$ cat src/rtl/spi_seq.sv
// spi_seq: sequences N-byte SPI transfers through the spi_ctrl engine, moving bytes
// between valid/ready TX/RX streams and the engine's 16-bit control/data word.
module spi_seq #(
    parameter int         LEN_W    = 10,
    parameter logic [7:0] FILL     = 8'hFF,
    parameter int         WAIT_MAX = 3
) (
    input  logic             clk,
    input  logic             rst_n,
    input  logic             cmd_valid,
    output logic             cmd_ready,
    input  logic [LEN_W-1:0] cmd_len,
    input  logic [3:0]       cmd_div,
    input  logic [1:0]       cmd_mode,
    input  logic             cmd_keep_cs,
    input  logic             abort,
    input  logic             tx_valid,
    output logic             tx_ready,
    input  logic [7:0]       tx_data,
    output logic             rx_valid,
    input  logic             rx_ready,
    output logic [7:0]       rx_data,
    output logic             busy,
    output logic             done,
    output logic             err,
    output logic [15:0]      spi_datain,
    output logic             spi_wrh_n,
    input  logic [15:0]      spi_dataout
);
    localparam int WW = $clog2(WAIT_MAX + 1);

    typedef enum logic [2:0] {IDLE, CSUP, LOAD, STRB, WRISE, WFALL, CAP, FIN} state_t;

    state_t           state;
    logic [LEN_W-1:0] cnt;
    logic [3:0]       div;
    logic [1:0]       mode;
    logic             keep, cs_q, abort_pend;
    logic [7:0]       tx_byte;
    logic [WW-1:0]    wait_cnt;
    logic             rx_only, tx_only, eng_busy, load_go, in_flight;
    logic             unused_dataout;

    assign rx_only        = mode == 2'b10;
    assign tx_only        = mode == 2'b01;
    assign eng_busy       = spi_dataout[7];
    assign in_flight      = state == STRB || state == WRISE || state == WFALL || state == CAP;
    assign load_go        = (rx_only || tx_valid) && (!rx_valid || rx_ready || tx_only);
    assign spi_datain     = {tx_byte, 2'b00, cs_q, cs_q, div};
    assign unused_dataout = ^spi_dataout[6:0];

    always_ff @(posedge clk or negedge rst_n) begin
        if (!rst_n) begin
            state      <= IDLE;
            cnt        <= '0;
            div        <= '0;
            mode       <= '0;
            keep       <= 1'b0;
            cs_q       <= 1'b0;
            abort_pend <= 1'b0;
            tx_byte    <= '0;
            wait_cnt   <= '0;
            cmd_ready  <= 1'b1;
            busy       <= 1'b0;
            tx_ready   <= 1'b0;
            rx_valid   <= 1'b0;
            rx_data    <= '0;
            done       <= 1'b0;
            err        <= 1'b0;
            spi_wrh_n  <= 1'b1;
        end else begin
            tx_ready  <= 1'b0;
            done      <= 1'b0;
            spi_wrh_n <= 1'b1;
            if (rx_valid && rx_ready) rx_valid <= 1'b0;
            // once a byte is handed to the engine it must complete; abort only takes effect at CAP
            if (abort && in_flight) begin
                abort_pend <= 1'b1;
                err        <= 1'b1;
            end
            case (state)
                IDLE: if (cmd_valid) begin
                    cnt        <= cmd_len;
                    div        <= cmd_div;
                    mode       <= cmd_mode;
                    keep       <= cmd_keep_cs;
                    err        <= 1'b0;
                    abort_pend <= 1'b0;
                    cs_q       <= 1'b1;
                    cmd_ready  <= 1'b0;
                    busy       <= 1'b1;
                    state      <= CSUP;
                end
                CSUP: begin
                    err   <= err | abort;
                    state <= abort ? FIN : LOAD;
                end
                LOAD: if (abort) begin
                    err   <= 1'b1;
                    state <= FIN;
                end else if (load_go) begin
                    tx_byte   <= rx_only ? FILL : tx_data;
                    tx_ready  <= !rx_only;
                    spi_wrh_n <= 1'b0;
                    state     <= STRB;
                end
                STRB: begin
                    wait_cnt <= '0;
                    state    <= WRISE;
                end
                WRISE: if (eng_busy) begin
                    state <= WFALL;
                end else if (wait_cnt == WW'(WAIT_MAX - 1)) begin
                    err   <= 1'b1;
                    state <= FIN;
                end else begin
                    wait_cnt <= wait_cnt + 1'b1;
                end
                WFALL: if (!eng_busy) state <= CAP;
                CAP: begin
                    if (!tx_only) begin
                        rx_data  <= spi_dataout[15:8];
                        rx_valid <= 1'b1;
                    end
                    if (cnt == '0 || abort_pend || abort) begin
                        state <= FIN;
                    end else begin
                        cnt   <= cnt - 1'b1;
                        state <= LOAD;
                    end
                end
                FIN: begin
                    cs_q       <= keep & ~err;
                    abort_pend <= 1'b0;
                    done       <= 1'b1;
                    busy       <= 1'b0;
                    cmd_ready  <= 1'b1;
                    state      <= IDLE;
                end
                default: state <= IDLE;
            endcase
        end
    end
endmodule

$ cat config.mk
export PLATFORM = asap7
export DESIGN_NAME = spi_seq
export DESIGN_NICKNAME = d
export VERILOG_FILES = /design/src/rtl/spi_seq.sv
export SDC_FILE = /design/constraint.sdc
export NUM_CORES = 1
export LEC_CHECK = 0
export ABC_AREA = 0
export BUFFER_PORTS_ARGS = -buffer_cell BUFx2_ASAP7_75t_R
export CAP_MARGIN = 20
export CORE_MARGIN = 2.5
export CORE_UTILIZATION = 54
export CORNER = TC
export CTS_BUF_LIST = BUFx4_ASAP7_75t_R BUFx8_ASAP7_75t_R BUFx16f_ASAP7_75t_R
export DETAILED_ROUTE_END_ITERATION = 7
export GPL_TIMING_DRIVEN = 0
export PLACE_DENSITY = 0.87
export REMOVE_ABC_BUFFERS = 1
export SLEW_MARGIN = 20
export SYNTH_ARGS = -nofsm -noshare
export SYNTH_HDL_FRONTEND = slang
export SYNTH_SLANG_ARGS = --single-unit
$ cat constraint.sdc
# times in ps, capacitances in fF
create_clock -name clk -period 310 [get_ports clk]
set_clock_uncertainty 5 [all_clocks]
set_input_delay 46.5 -clock clk [delete_from_list [all_inputs] [get_ports clk]]
set_output_delay 46.5 -clock clk [all_outputs]
set_load 3 [all_outputs]
======== Word-level counts from Yosys, hierarchy flattened ========
Cells that the tools add are included.
Widths: inputs -> output; s select.
word-level totals
  register bits ........................... 47
  input bits .............................. 47
  output and inout bits ................... 31
  logic and storage cells ................. 106
cells by class
  add/subtract/negate cells ............... 2
  eq/ne operators ......................... 17
  muxes and demuxes ....................... 40
  bitwise logic cells ..................... 5
  reduce and logical (&&, ||, !) cells .... 25
operators with widths
  cell                   count
  $mux 3                 8
  $pmux 3 s8             1
  $mux 10                2
  $pmux 10 s2            1
  $mux 1                 19
  $eq 3x3->1 const B     4
  $logic_not 10->1       1
  $ne 2x2->1 const B     5
  $sub 10x1->10 const B  1
  $reduce_and 3->1       3
  $logic_or 1x1->1       8
  $mux 8                 1
  $pmux 1 s2             4
  $eq 3x2->1 const B     2
  $reduce_and 2->1       3
  $reduce_bool 2->1      3
  $eq 2x2->1 const B     2
  $mux 2                 2
  $pmux 1 s4             1
  $pmux 2 s2             1
  $reduce_and 4->1       1
  $eq 3x1->1 const B     1
  $logic_and 1x1->1      3
  $logic_not 3->1        1
  other kinds (8)        11

======== Logic depth before layout (Yosys ltp) ========
Gate-level depths: netlist (run 1).
  word-level depth ........................ 9
  mapped depth ............................ 8

======== Worst setup path after synthesis (run 1) ========
Ideal clock, no wire load.
  kind .................................... flip-flop to flip-flop
  start ................................... reg cnt[0]
  end ..................................... reg cnt[3]
  arrival time ............................ 258.4 ps
  required time ........................... 281.5 ps
  path slack .............................. 23.2 ps
  stages on the path, launching flop included .. 6
  period minus slack after synthesis ...... 286.8 ps
  cell sequence ........................... DFFASRHQNx1 > AND5x2 > AOI211x1 > AND2x4 > AO32x1 > NOR2x1
on the way
  word-level cells in the longest chain between the ends .. 5
RTL lines
  item                                                   RTL line  source
  from (decl)                                            35        logic [LEN_W-1:0] cnt;
  from (signal assigned)                                 83        cnt <= cmd_len;
  from (signal assigned)                                 128       cnt <= cnt - 1'b1;
  branches (longest 5 deep; another with $sub 10x1->10)  -
Parallel ways; which one is timed is not known. The select of a mux whose other input is x is not followed.
A chain may end at the register's enable or synchronous reset.

======== Worst setup path after layout (run 1) ========
  start ................................... reg cnt[6]
  end ..................................... reg cnt[3]
on the way
  word-level cells in the longest chain between the ends .. 5
RTL lines
  item                           RTL line  source
  $logic_not 10->1               125       if (cnt == '0 || abort_pend || abort) begin
  $logic_or 1x1->1 (2 in a row)  125
  $ne 2x2->1 (no line)           -
  $reduce_and 3->1 (no line)     -
Every way passes these cells.

==> results of run 1 <==
[logic make-up after synthesis]
group,synth area share
simple gates,0.201
compound gates,0.225
buf+inv,0.101
flops,0.467
other cells,0.00229
fa+ha+maj,0.00344
[worst max-delay path, cell delays in order (launching register included)]
cell         delay [ps]
DFFASRHQNx1          79
AND5x1               51
AOI211x1             51
AND2x4               44
AO32x1               35
NOR2x1               12
[state kept, by name, indices dropped and copies added (netlist names), 2 cells and up]
name	cells
cnt	10
rx_data	8
tx_byte	8
div	4
state	3
mode	2
wait_cnt	2
[per-stage QoR]
stage                     setup TNS [ps]  total power [mW]
after floorplan                     -639             0.741
after global placement             -1735             0.842
after detailed placement            -626             0.855
after CTS                              0             0.975
after global routing                   0              1.02
final                                  0             0.980
[area by class of cell]
cell class                      count  area, um^2
Fill cell                         349        19.0
Inverter                           57        2.49
Timing Repair Buffer               90        7.01
Tap cell                           60        1.75
Multi-Input combinational cell    153        16.4
Sequential cell                    47        17.8
Tie cell                           49        2.14
Clock buffer                        6       0.612
Clock inverter                      2       0.146
[timing repair]
item | CTS | global route
setup buffers | 9 | 3
hold endpoints to repair | 0 | 7
resized for setup | 1 | 0
setup endpoints to repair | 19 | 3
hold buffers | 0 | 7
[routing by layer]
layer	wire, um	global-route usage	up-vias	part of all wire
M1	-	-	1128	-
M2	320	0.128	1514	0.39
M3	349	0.0929	202	0.42
M4	101	0.0252	46	0.12
M5	53	0.0232	4	0.064
M6	0	0	0	0
M7	0	0	-	0
[synthesized netlist by cell type (all sizes together)]
library cell / instances
INV: 57
DFFASRHQN: 47
AO21: 17
BUF: 17
NAND2: 16
OA21: 16
NOR2: 15
AND4: 13
AOI21: 12
AND3: 9
AO32: 7
OR3: 7
AOI211: 6
OR2: 6
AND2: 4
AND5: 4
OA211: 4
OAI21: 3
AO221: 2
AO22: 2
AOI221: 2
AOI22: 2
NOR3: 2
OR4: 2
MAJ: 1
OAI22: 1
TIEHI: 1
TIELO: 1
[where the power goes]
| part | total [mW] | switching [mW] | internal, mW |
|---|---|---|---|
| Sequential | 0.366 | 0.0694 | 0.297 |
| Clock | 0.0951 | 0.0577 | 0.0374 |
| Combinational | 0.518 | 0.277 | 0.242 |
| Total | 0.980 | 0.404 | 0.576 |
[worst max-delay path by stage]
stage          slack, ps         end  cells after the start  startpoint
2_1_floorplan        -66      cnt[7]                      4    state[0]
3_3_place_gp        -110      cnt[7]                      4    state[0]
3_5_place_dp         -56  rx_data[0]                      4    state[1]
4_1_cts                4      cnt[3]                      5      cnt[0]
5_1_grt                6      cnt[3]                      5      cnt[1]
6_report              15      cnt[3]                      5      cnt[6]
==> impl_metrics.csv, run 1 <==
group,metric,value,unit
grt,gr-total-overflow,0,
synthesis,mappedNetlistArea,38.2,um^2
sta,relSlewSlack,0.327,
sta,finalWorstSetupSlack,14.7,ps
cts,clock_sinks,47,
setup_path,arrival,331,ps
drt,wl_per_cell,1.78,um
sta,rsz0062_at_grt,"false",
drt,dr.pass1.iters,3,
pwr,p_leak,31.9,nW
synthesis,yosys.area.top_type,"DFFASRHQNx1",
setup_path,critPathRequiredTime,346,ps
die,start_util,0.566,
cells_and_area,final_cell_mix,"BUFx2, INVx1, DFFASRHQNx1, TIEHIx1",
setup_path,crit_type,"reg2reg",
placement,port_buffers,68,
cells_and_area,drive_above_1_share,0.332,
sta,min_period_over_period,0.953,
drt,avgViaCountPerCell,6.24,
synthesis,ys.warnings.count,1,
hold_path,min_path_type,"in2reg",
cells_and_area,final_cells,464,
sta,setup_viol,0,
cts,cts.clk_slew.worst_paths,27,ps
grt,grt_pass1_wl,1290,um
synthesis,ys_ff_latch,47,
setup_path,critPathLaunchType,"flop",
cts,cts_buffers,5,
cells_and_area,area_growth,26.8,%
hold_path,hold_depth,2,
cts,cts-root-buf,"BUFx4",
die,die_area,180,um^2
cts,clkLatencyLatePin,57,ps
setup_path,critPathCaptureType,"flop",
cells_and_area,antenna_cells,0,
synthesis,avgSynthCellArea,0.138,um^2
hold_path,min_from,"cmd_keep_cs",
drt,vias,2894,
run_status,status,"finished clean",
pwr,ir_drop,0.00489,V
cts,cts_tree,"built",
grt,grt_max_degree,48,
sta,worst_slew_pin_slew,215,ps
sta,hold_ws,1.77,ps
drt,drtIter0Drc,102,
job,drv_cap,0,
die,rows,30,
setup_path,ff2ff_setup_slack,15,ps
die,die_width,13.4,um
sta,hold_violations,0,
grt,grtUsageTotal,0.0546,
setup_path,crit_fanout,8,
die,die-height,13.4,um
cts,h-tree-depth,2,
pwr,power_density,20200,mW/mm^2
synthesis,synth_cell_types,35,
drt,drtAntennaViolNets,0,
cells_and_area,layout_commonest_cell,"BUFx2",
synthesis,synthTopCellsByArea,"DFFASRHQNx1, INVx1, OA21x2",
cts,cts_buffer_depth,2,
grt,grt_pass1_vias,2600,
sta,min_period,295,ps
synthesis,synth.top_cell.area_share,0.467,
setup_path,reg2reg_from,"cnt[6]",
placement,dp_cells,437,
drt,wirelength,826,um
sta,fmax,3.39,GHz
die,pin_count,78,
synthesis,ys_seq_area_frac,0.467,
cells_and_area,layout.nets,450,
placement,dp_hpwl,635,um
drt,route.detailed.drc,0,
cells_and_area,fin_util,0.718,
placement,place_ws,-55.5,ps
setup_path,r2r-end,"cnt[3]",
sta,finalMaxSlewViolations,0,
hold_path,min_delay_worst_endpoint,"keep",
synthesis,syn-instance-count,276,
die,coreArea,67.4,um^2
cells_and_area,stdcell_area,48.4,um^2
setup_path,ff2ff_path_depth,5,
placement,place_area,46.0,um^2
placement,place.gp.congestion,0.527,
Note: power is estimated with default switching activity, not from simulation.
==> run 2: changes to the inputs <==
Settings changed: PLACE_DENSITY 0.87 to 0.92.
==> run 2 against run 1 <==
Effect of this change: wire length increased by 1.5%; non-clock buffer count decreased by 7; global-route usage increased by 0.11 points; count of clock-buffer cells in the layout unchanged; setup slack got worse by 2.9 ps.
==> impl_metrics.csv, run 2 (synthesis gave the netlist of run 1 again) <==
group,metric,value,unit
run_status,status,"finished clean",
cells_and_area,top_register,"cnt",
drt,avgViaCountPerCell,6.29,
pwr,switching_power,0.403,mW
cells_and_area,final_cell_mix,"BUFx2, INVx1, DFFASRHQNx1, TIEHIx1",
die,die_area,180,um^2
setup_path,ff2ff_setup_slack,12,ps
grt,grtUsageTotal,0.0557,
setup_path,critPathLaunchType,"flop",
drt,dr.pass1.iters,2,
sta,fmax,3.35,GHz
setup_path,r2r-end,"cnt[3]",
setup_path,crit_fanout,8,
die,pin_count,78,
drt,wl_m2,306,um
cells_and_area,num-fill-cells,380,
placement,port_buffers,68,
cts,clock_sinks,47,
cells_and_area,area_growth,25.3,%
drt,wirelength,838,um
sta,min_period_over_period,0.962,
pwr,clkPwrFrac,0.093,
die,coreArea,67.4,um^2
cts,cts_buffers,5,
setup_path,reg2reg_from,"cnt[1]",
cts,cts_tree,"built",
sta,rsz0062_at_grt,"false",
grt,grt_max_degree,48,
cts,cts_hold_buffers,0,
die,die_width,13.4,um
cells_and_area,layout_commonest_cell,"BUFx2",
setup_path,ff2ff_path_depth,5,
sta,hold_violations,0,
die,start_util,0.566,
sta,finalWorstSetupSlack,11.8,ps
drt,route.m4.wl,101,um
cells_and_area,antenna_cells,0,
sta,finalMaxSlewViolations,0,
drt,drtIter0Drc,86,
hold_path,hold_depth,2,
placement,place.gp.congestion,0.529,
die,die-height,13.4,um
setup_path,critPathRequiredTime,348,ps
hold_path,min_from,"cmd_mode[1]",
pwr,p_int,0.574,mW
sta,setup_viol,0,
cts,cts-root-buf,"BUFx4",
grt,grt_pass1_wl,1330,um
pwr,combPwrFrac,0.526,
drt,vias,2867,
drt,wl_per_cell,1.84,um
cts,h-tree-depth,2,
setup_path,crit_type,"reg2reg",
drt,drtAntennaViolNets,0,
pwr,power_density,20400,mW/mm^2
cells_and_area,area.sequential,17.8,um^2
setup_path,arrival,336,ps
grt,gr-total-overflow,0,
sta,hold_ws,0.882,ps
drt,route.detailed.drc,0,
sta,min_period,298,ps
cells_and_area,drive_above_1_share,0.318,
pwr,p_leak,31.4,nW
grt,grt_pass1_vias,2656,
pwr,switching_share,0.412,
placement,dp_hpwl,653,um
sta,relSlewSlack,0.354,
pwr,seq_power_share,0.381,
job,drv_cap,0,
cells_and_area,multi_input_area,16.4,um^2
cells_and_area,reg.largest.list,"cnt x10, rx_data x8, tx_byte x8",
hold_path,min_delay_worst_endpoint,"mode[1]",
drt,routed-wl-m3,369,um
sta,worst_slew_pin_slew,207,ps
pwr,ir_drop,0.00554,V
cts,cts.clk_slew.worst_paths,26,ps
setup_path,critical_path.startpoint,"cnt[1]",
cells_and_area,layout.nets,443,
cts,cts_buffer_depth,2,
setup_path,critPathCaptureType,"flop",
cts,clkLatencyLatePin,57,ps
cells_and_area,largest_register_ffs,10,
hold_path,min_path_type,"in2reg",
placement,place_ws,-54.9,ps
die,rows,30,
## run 2: changes by cell type in the layout (fill, tap and decap cells not counted)
cell	before	now
BUFx2	75	68
INVx2	1	0
INVx3	0	1
INVx4	1	0
## run 2: worst max path at each step
stage | endpoint | slack, ps
after floorplan | cnt[7] | -66
after global placement | cnt[7] | -108
after detailed placement | rx_data[7] | -55
after CTS | cnt[3] | 1
after global routing | cnt[3] | 3
final | cnt[3] | 12
## run 2: layout make-up
type                    instances  area share
clock buffers                   6      0.0128
clock inverters                 1     0.00152
repair buffers                 83       0.136
inverters                      57      0.0522
flip-flops and latches         47       0.373
multi-input cells             153       0.343
tie cells                      49      0.0448
well taps                      60      0.0366
## run 2: power by group through the flow
| stage | Clock [mW] | Combinational (mW) | Sequential (mW) |
|---|---|---|---|
| global placement | 0 | 0.441 | 0.399 |
| floorplan | 0 | 0.351 | 0.389 |
| CTS | 0.0911 | 0.505 | 0.373 |
| detailed placement | 0 | 0.455 | 0.403 |
| finish | 0.0909 | 0.514 | 0.372 |
| global route | 0.0952 | 0.542 | 0.378 |
## run 2: worst max-delay path: stages (launching register included)
cell	delay [ps]
DFFASRHQNx1	77
AND5x2	54
AOI211x1	54
AND2x4	44
AO32x1	36
NOR2x1	12
## run 2: timing repair
action	4_1_cts	5_1_grt
endpoints found under the setup margin	28	4
setup buffers	8	4
resized for setup	1	0
pin swaps	0	1
cloned	0	0
hold endpoints to repair	0	0
## run 2: per-layer routing
layer / track usage / part of all wire
M3: 0.0994 / 0.44
M4: 0.0245 / 0.12
M6: 0 / 0
M2: 0.126 / 0.37
M7: 0 / 0
M5: 0.0243 / 0.073
## run 2: per-stage QoR
stage | std cells | TNS [ps] | utilization | power, mW | area (um^2)
2_1_floorplan | 306 | -639 | - | 0.741 | 38.9
4_1_cts | 452 | 0 | 0.705 | 0.969 | 47.5
5_1_grt | 456 | 0 | 0.710 | 1.02 | 47.8
3_3_place_gp | 434 | -1717 | 0.676 | 0.841 | 45.6
6_report | 456 | 0 | 0.710 | 0.977 | 47.8
3_5_place_dp | 437 | -721 | 0.683 | 0.857 | 46.0
==> run 3: changes to the inputs <==
Settings changed: CORE_UTILIZATION 54 to 49, PLACE_DENSITY 0.92 to 0.86, SETUP_SLACK_MARGIN set to 50.0.
Clock period 310 ps to 320 ps, I/O delays scaled along.
==> run 3 against run 2 <==
Effect of this change: worst hold slack better by 2.1 ps; setup slack better by 37 ps; critical endpoint is now cnt[8]; largest power group unchanged; cell count up 3.3%; cell area up 2.9%.
==> impl_metrics.csv, run 3 (synthesis gave the netlist of run 1 again) <==
group,metric,value,unit
drt,wl_m2,328,um
placement,port_buffers,68,
hold_path,min_from,"cmd_div[2]",
setup_path,critPathCaptureType,"flop",
grt,grtUsageTotal,0.0523,
cts,cts_buffers,5,
hold_path,min_delay_worst_endpoint,"div[2]",
sta,fmax,3.68,GHz
cells_and_area,stdcell_area,49.2,um^2
setup_path,reg2reg_from,"cnt[5]",
drt,drtIter0Drc,95,
cts,cts_buffer_depth,2,
cts,cts_tree,"built",
cells_and_area,top_register,"cnt",
setup_path,crit_fanout,5,
grt,grt_max_degree,48,
grt,gr-total-overflow,0,
pwr,power_density,20000,mW/mm^2
sta,hold_violations,0,
die,die_width,13.8,um
sta,min_period,271,ps
setup_path,r2r-end,"cnt[8]",
setup_path,path_cells,"AND5x1 -> AOI211x1 -> BUFx3 -> AOI21x1 -> OA21x2",
cells_and_area,reg.largest.list,"cnt x10, rx_data x8, tx_byte x8",
setup_path,ff2ff_setup_slack,49,ps
sta,finalMaxSlewViolations,0,
cells_and_area,antenna_cells,0,
cells_and_area,area_growth,28.9,%
cells_and_area,layout.nets,456,
run_status,status,"finished clean",
setup_path,arrival,307,ps
cells_and_area,largest_register_ffs,10,
grt,grt_pass1_vias,2676,
hold_path,min_path_type,"in2reg",
cells_and_area,final_cells,471,
sta,relSlewSlack,0.304,
setup_path,critPathLaunchType,"flop",
grt,grt_pass1_wl,1330,um
pwr,p_leak,33.2,nW
hold_path,hold_depth,2,
cts,clkLatencyLatePin,57,ps
cells_and_area,fin_util,0.672,
die,pin_count,78,
setup_path,cp.buffers_inverters,1,
drt,dr.pass1.iters,4,
setup_path,crit_type,"reg2reg",
drt,wl_per_cell,1.89,um
job,drv_cap,0,
drt,drtAntennaViolNets,0,
setup_path,critPathRequiredTime,356,ps
cts,cts_hold_buffers,0,
cells_and_area,drive_above_1_share,0.347,
sta,min_period_over_period,0.848,
setup_path,ff2ff_path_depth,5,
placement,place_area,45.9,um^2
die,start_util,0.521,
cts,clock_sinks,47,
sta,rsz0062_at_grt,"true",
drt,route.detailed.drc,0,
drt,routed-wl-m3,389,um
die,die-height,13.8,um
sta,setup_viol,0,
die,rows,31,
setup_path,crit_family,"compound AO/OA/AOI/OAI gates",
placement,place.gp.congestion,0.509,
cells_and_area,final_cell_mix,"BUFx2, INVx1, DFFASRHQNx1, TIEHIx1, BUFx3",
pwr,ir_drop,0.00504,V
cells_and_area,layout_commonest_cell,"BUFx2",
setup_path,critPathMaxStageDelay,76,ps
drt,avgViaCountPerCell,6.33,
placement,dp_hpwl,646,um
placement,dp_cells,438,
cts,cts-root-buf,"BUFx4",
die,die_area,191,um^2
sta,worst_slew_pin_slew,223,ps
setup_path,slowest_stage,"DFFASRHQNx1",
cts,h-tree-depth,2,
cts,cts.clk_slew.worst_paths,26,ps
drt,wirelength,888,um
die,coreArea,73.2,um^2
drt,vias,2983,
drt,route.m4.wl,118,um
[run 3: layout make-up]
type                       count  area, um^2
fill                         390        24.0
timing repair buffer          95        7.58
tap                           62        1.81
clock inverter                 1      0.0729
clock buffer                   6       0.612
multi-input combinational    154        16.7
inverter                      57        2.49
sequential                    47        17.8
tie                           49        2.14
[run 3: routing by layer]
layer | track usage | share of wire | vias to the layer above
M7 | 0 | 0 | -
M6 | 0 | 0 | 0
M5 | 0.0220 | 0.057 | 2
M4 | 0.0247 | 0.13 | 33
M3 | 0.0927 | 0.44 | 238
M2 | 0.118 | 0.37 | 1569
M1 | - | - | 1141
[run 3: timing repair]
| action | in CTS | in global routing |
|---|---|---|
| gates cloned | 0 | 1 |
| pin swaps | 5 | 5 |
| gates resized for setup | 3 | 4 |
| setup buffers | 18 | 7 |
| setup endpoints to repair | 41 | 17 |
[run 3: how the worst max path moves through the flow]
stage / from / end / slack, ps / cells after the start
after floorplan: state[0] / cnt[7] / -56 / 4
after global placement: state[0] / cnt[7] / -102 / 4
after detailed placement: state[1] / rx_data[3] / -45 / 4
after CTS: state[2] / rx_data[7] / 45 / 6
after global routing: cnt[5] / cnt[8] / 43 / 5
final: cnt[5] / cnt[8] / 49 / 5
[run 3: report_power, final]
| part | switching [mW] | total [mW] | internal (mW) |
|---|---|---|---|
| logic | 0.289 | 0.545 | 0.256 |
| clock network | 0.0530 | 0.0883 | 0.0353 |
| registers | 0.0612 | 0.349 | 0.288 |
| total | 0.403 | 0.983 | 0.579 |
[run 3: stage by stage]
stage,worst slack (ps),total power [mW],setup TNS (ps),hold WS [ps]
finish,48.6,0.983,0,3.01
global route,42.6,1.02,0,0.221
CTS,44.7,0.955,0,1.77
detailed placement,-45.4,0.827,-588,52.9
global placement,-102,0.816,-1412,52.0
floorplan,-56.3,0.718,-381,16.3
[run 3: worst reg2reg max path, stage delays in order (launching register included)]
cell and delay [ps]:
DFFASRHQNx1 76, AND5x1 49, AOI211x1 32, BUFx3 34, AOI21x1 28, OA21x2 32
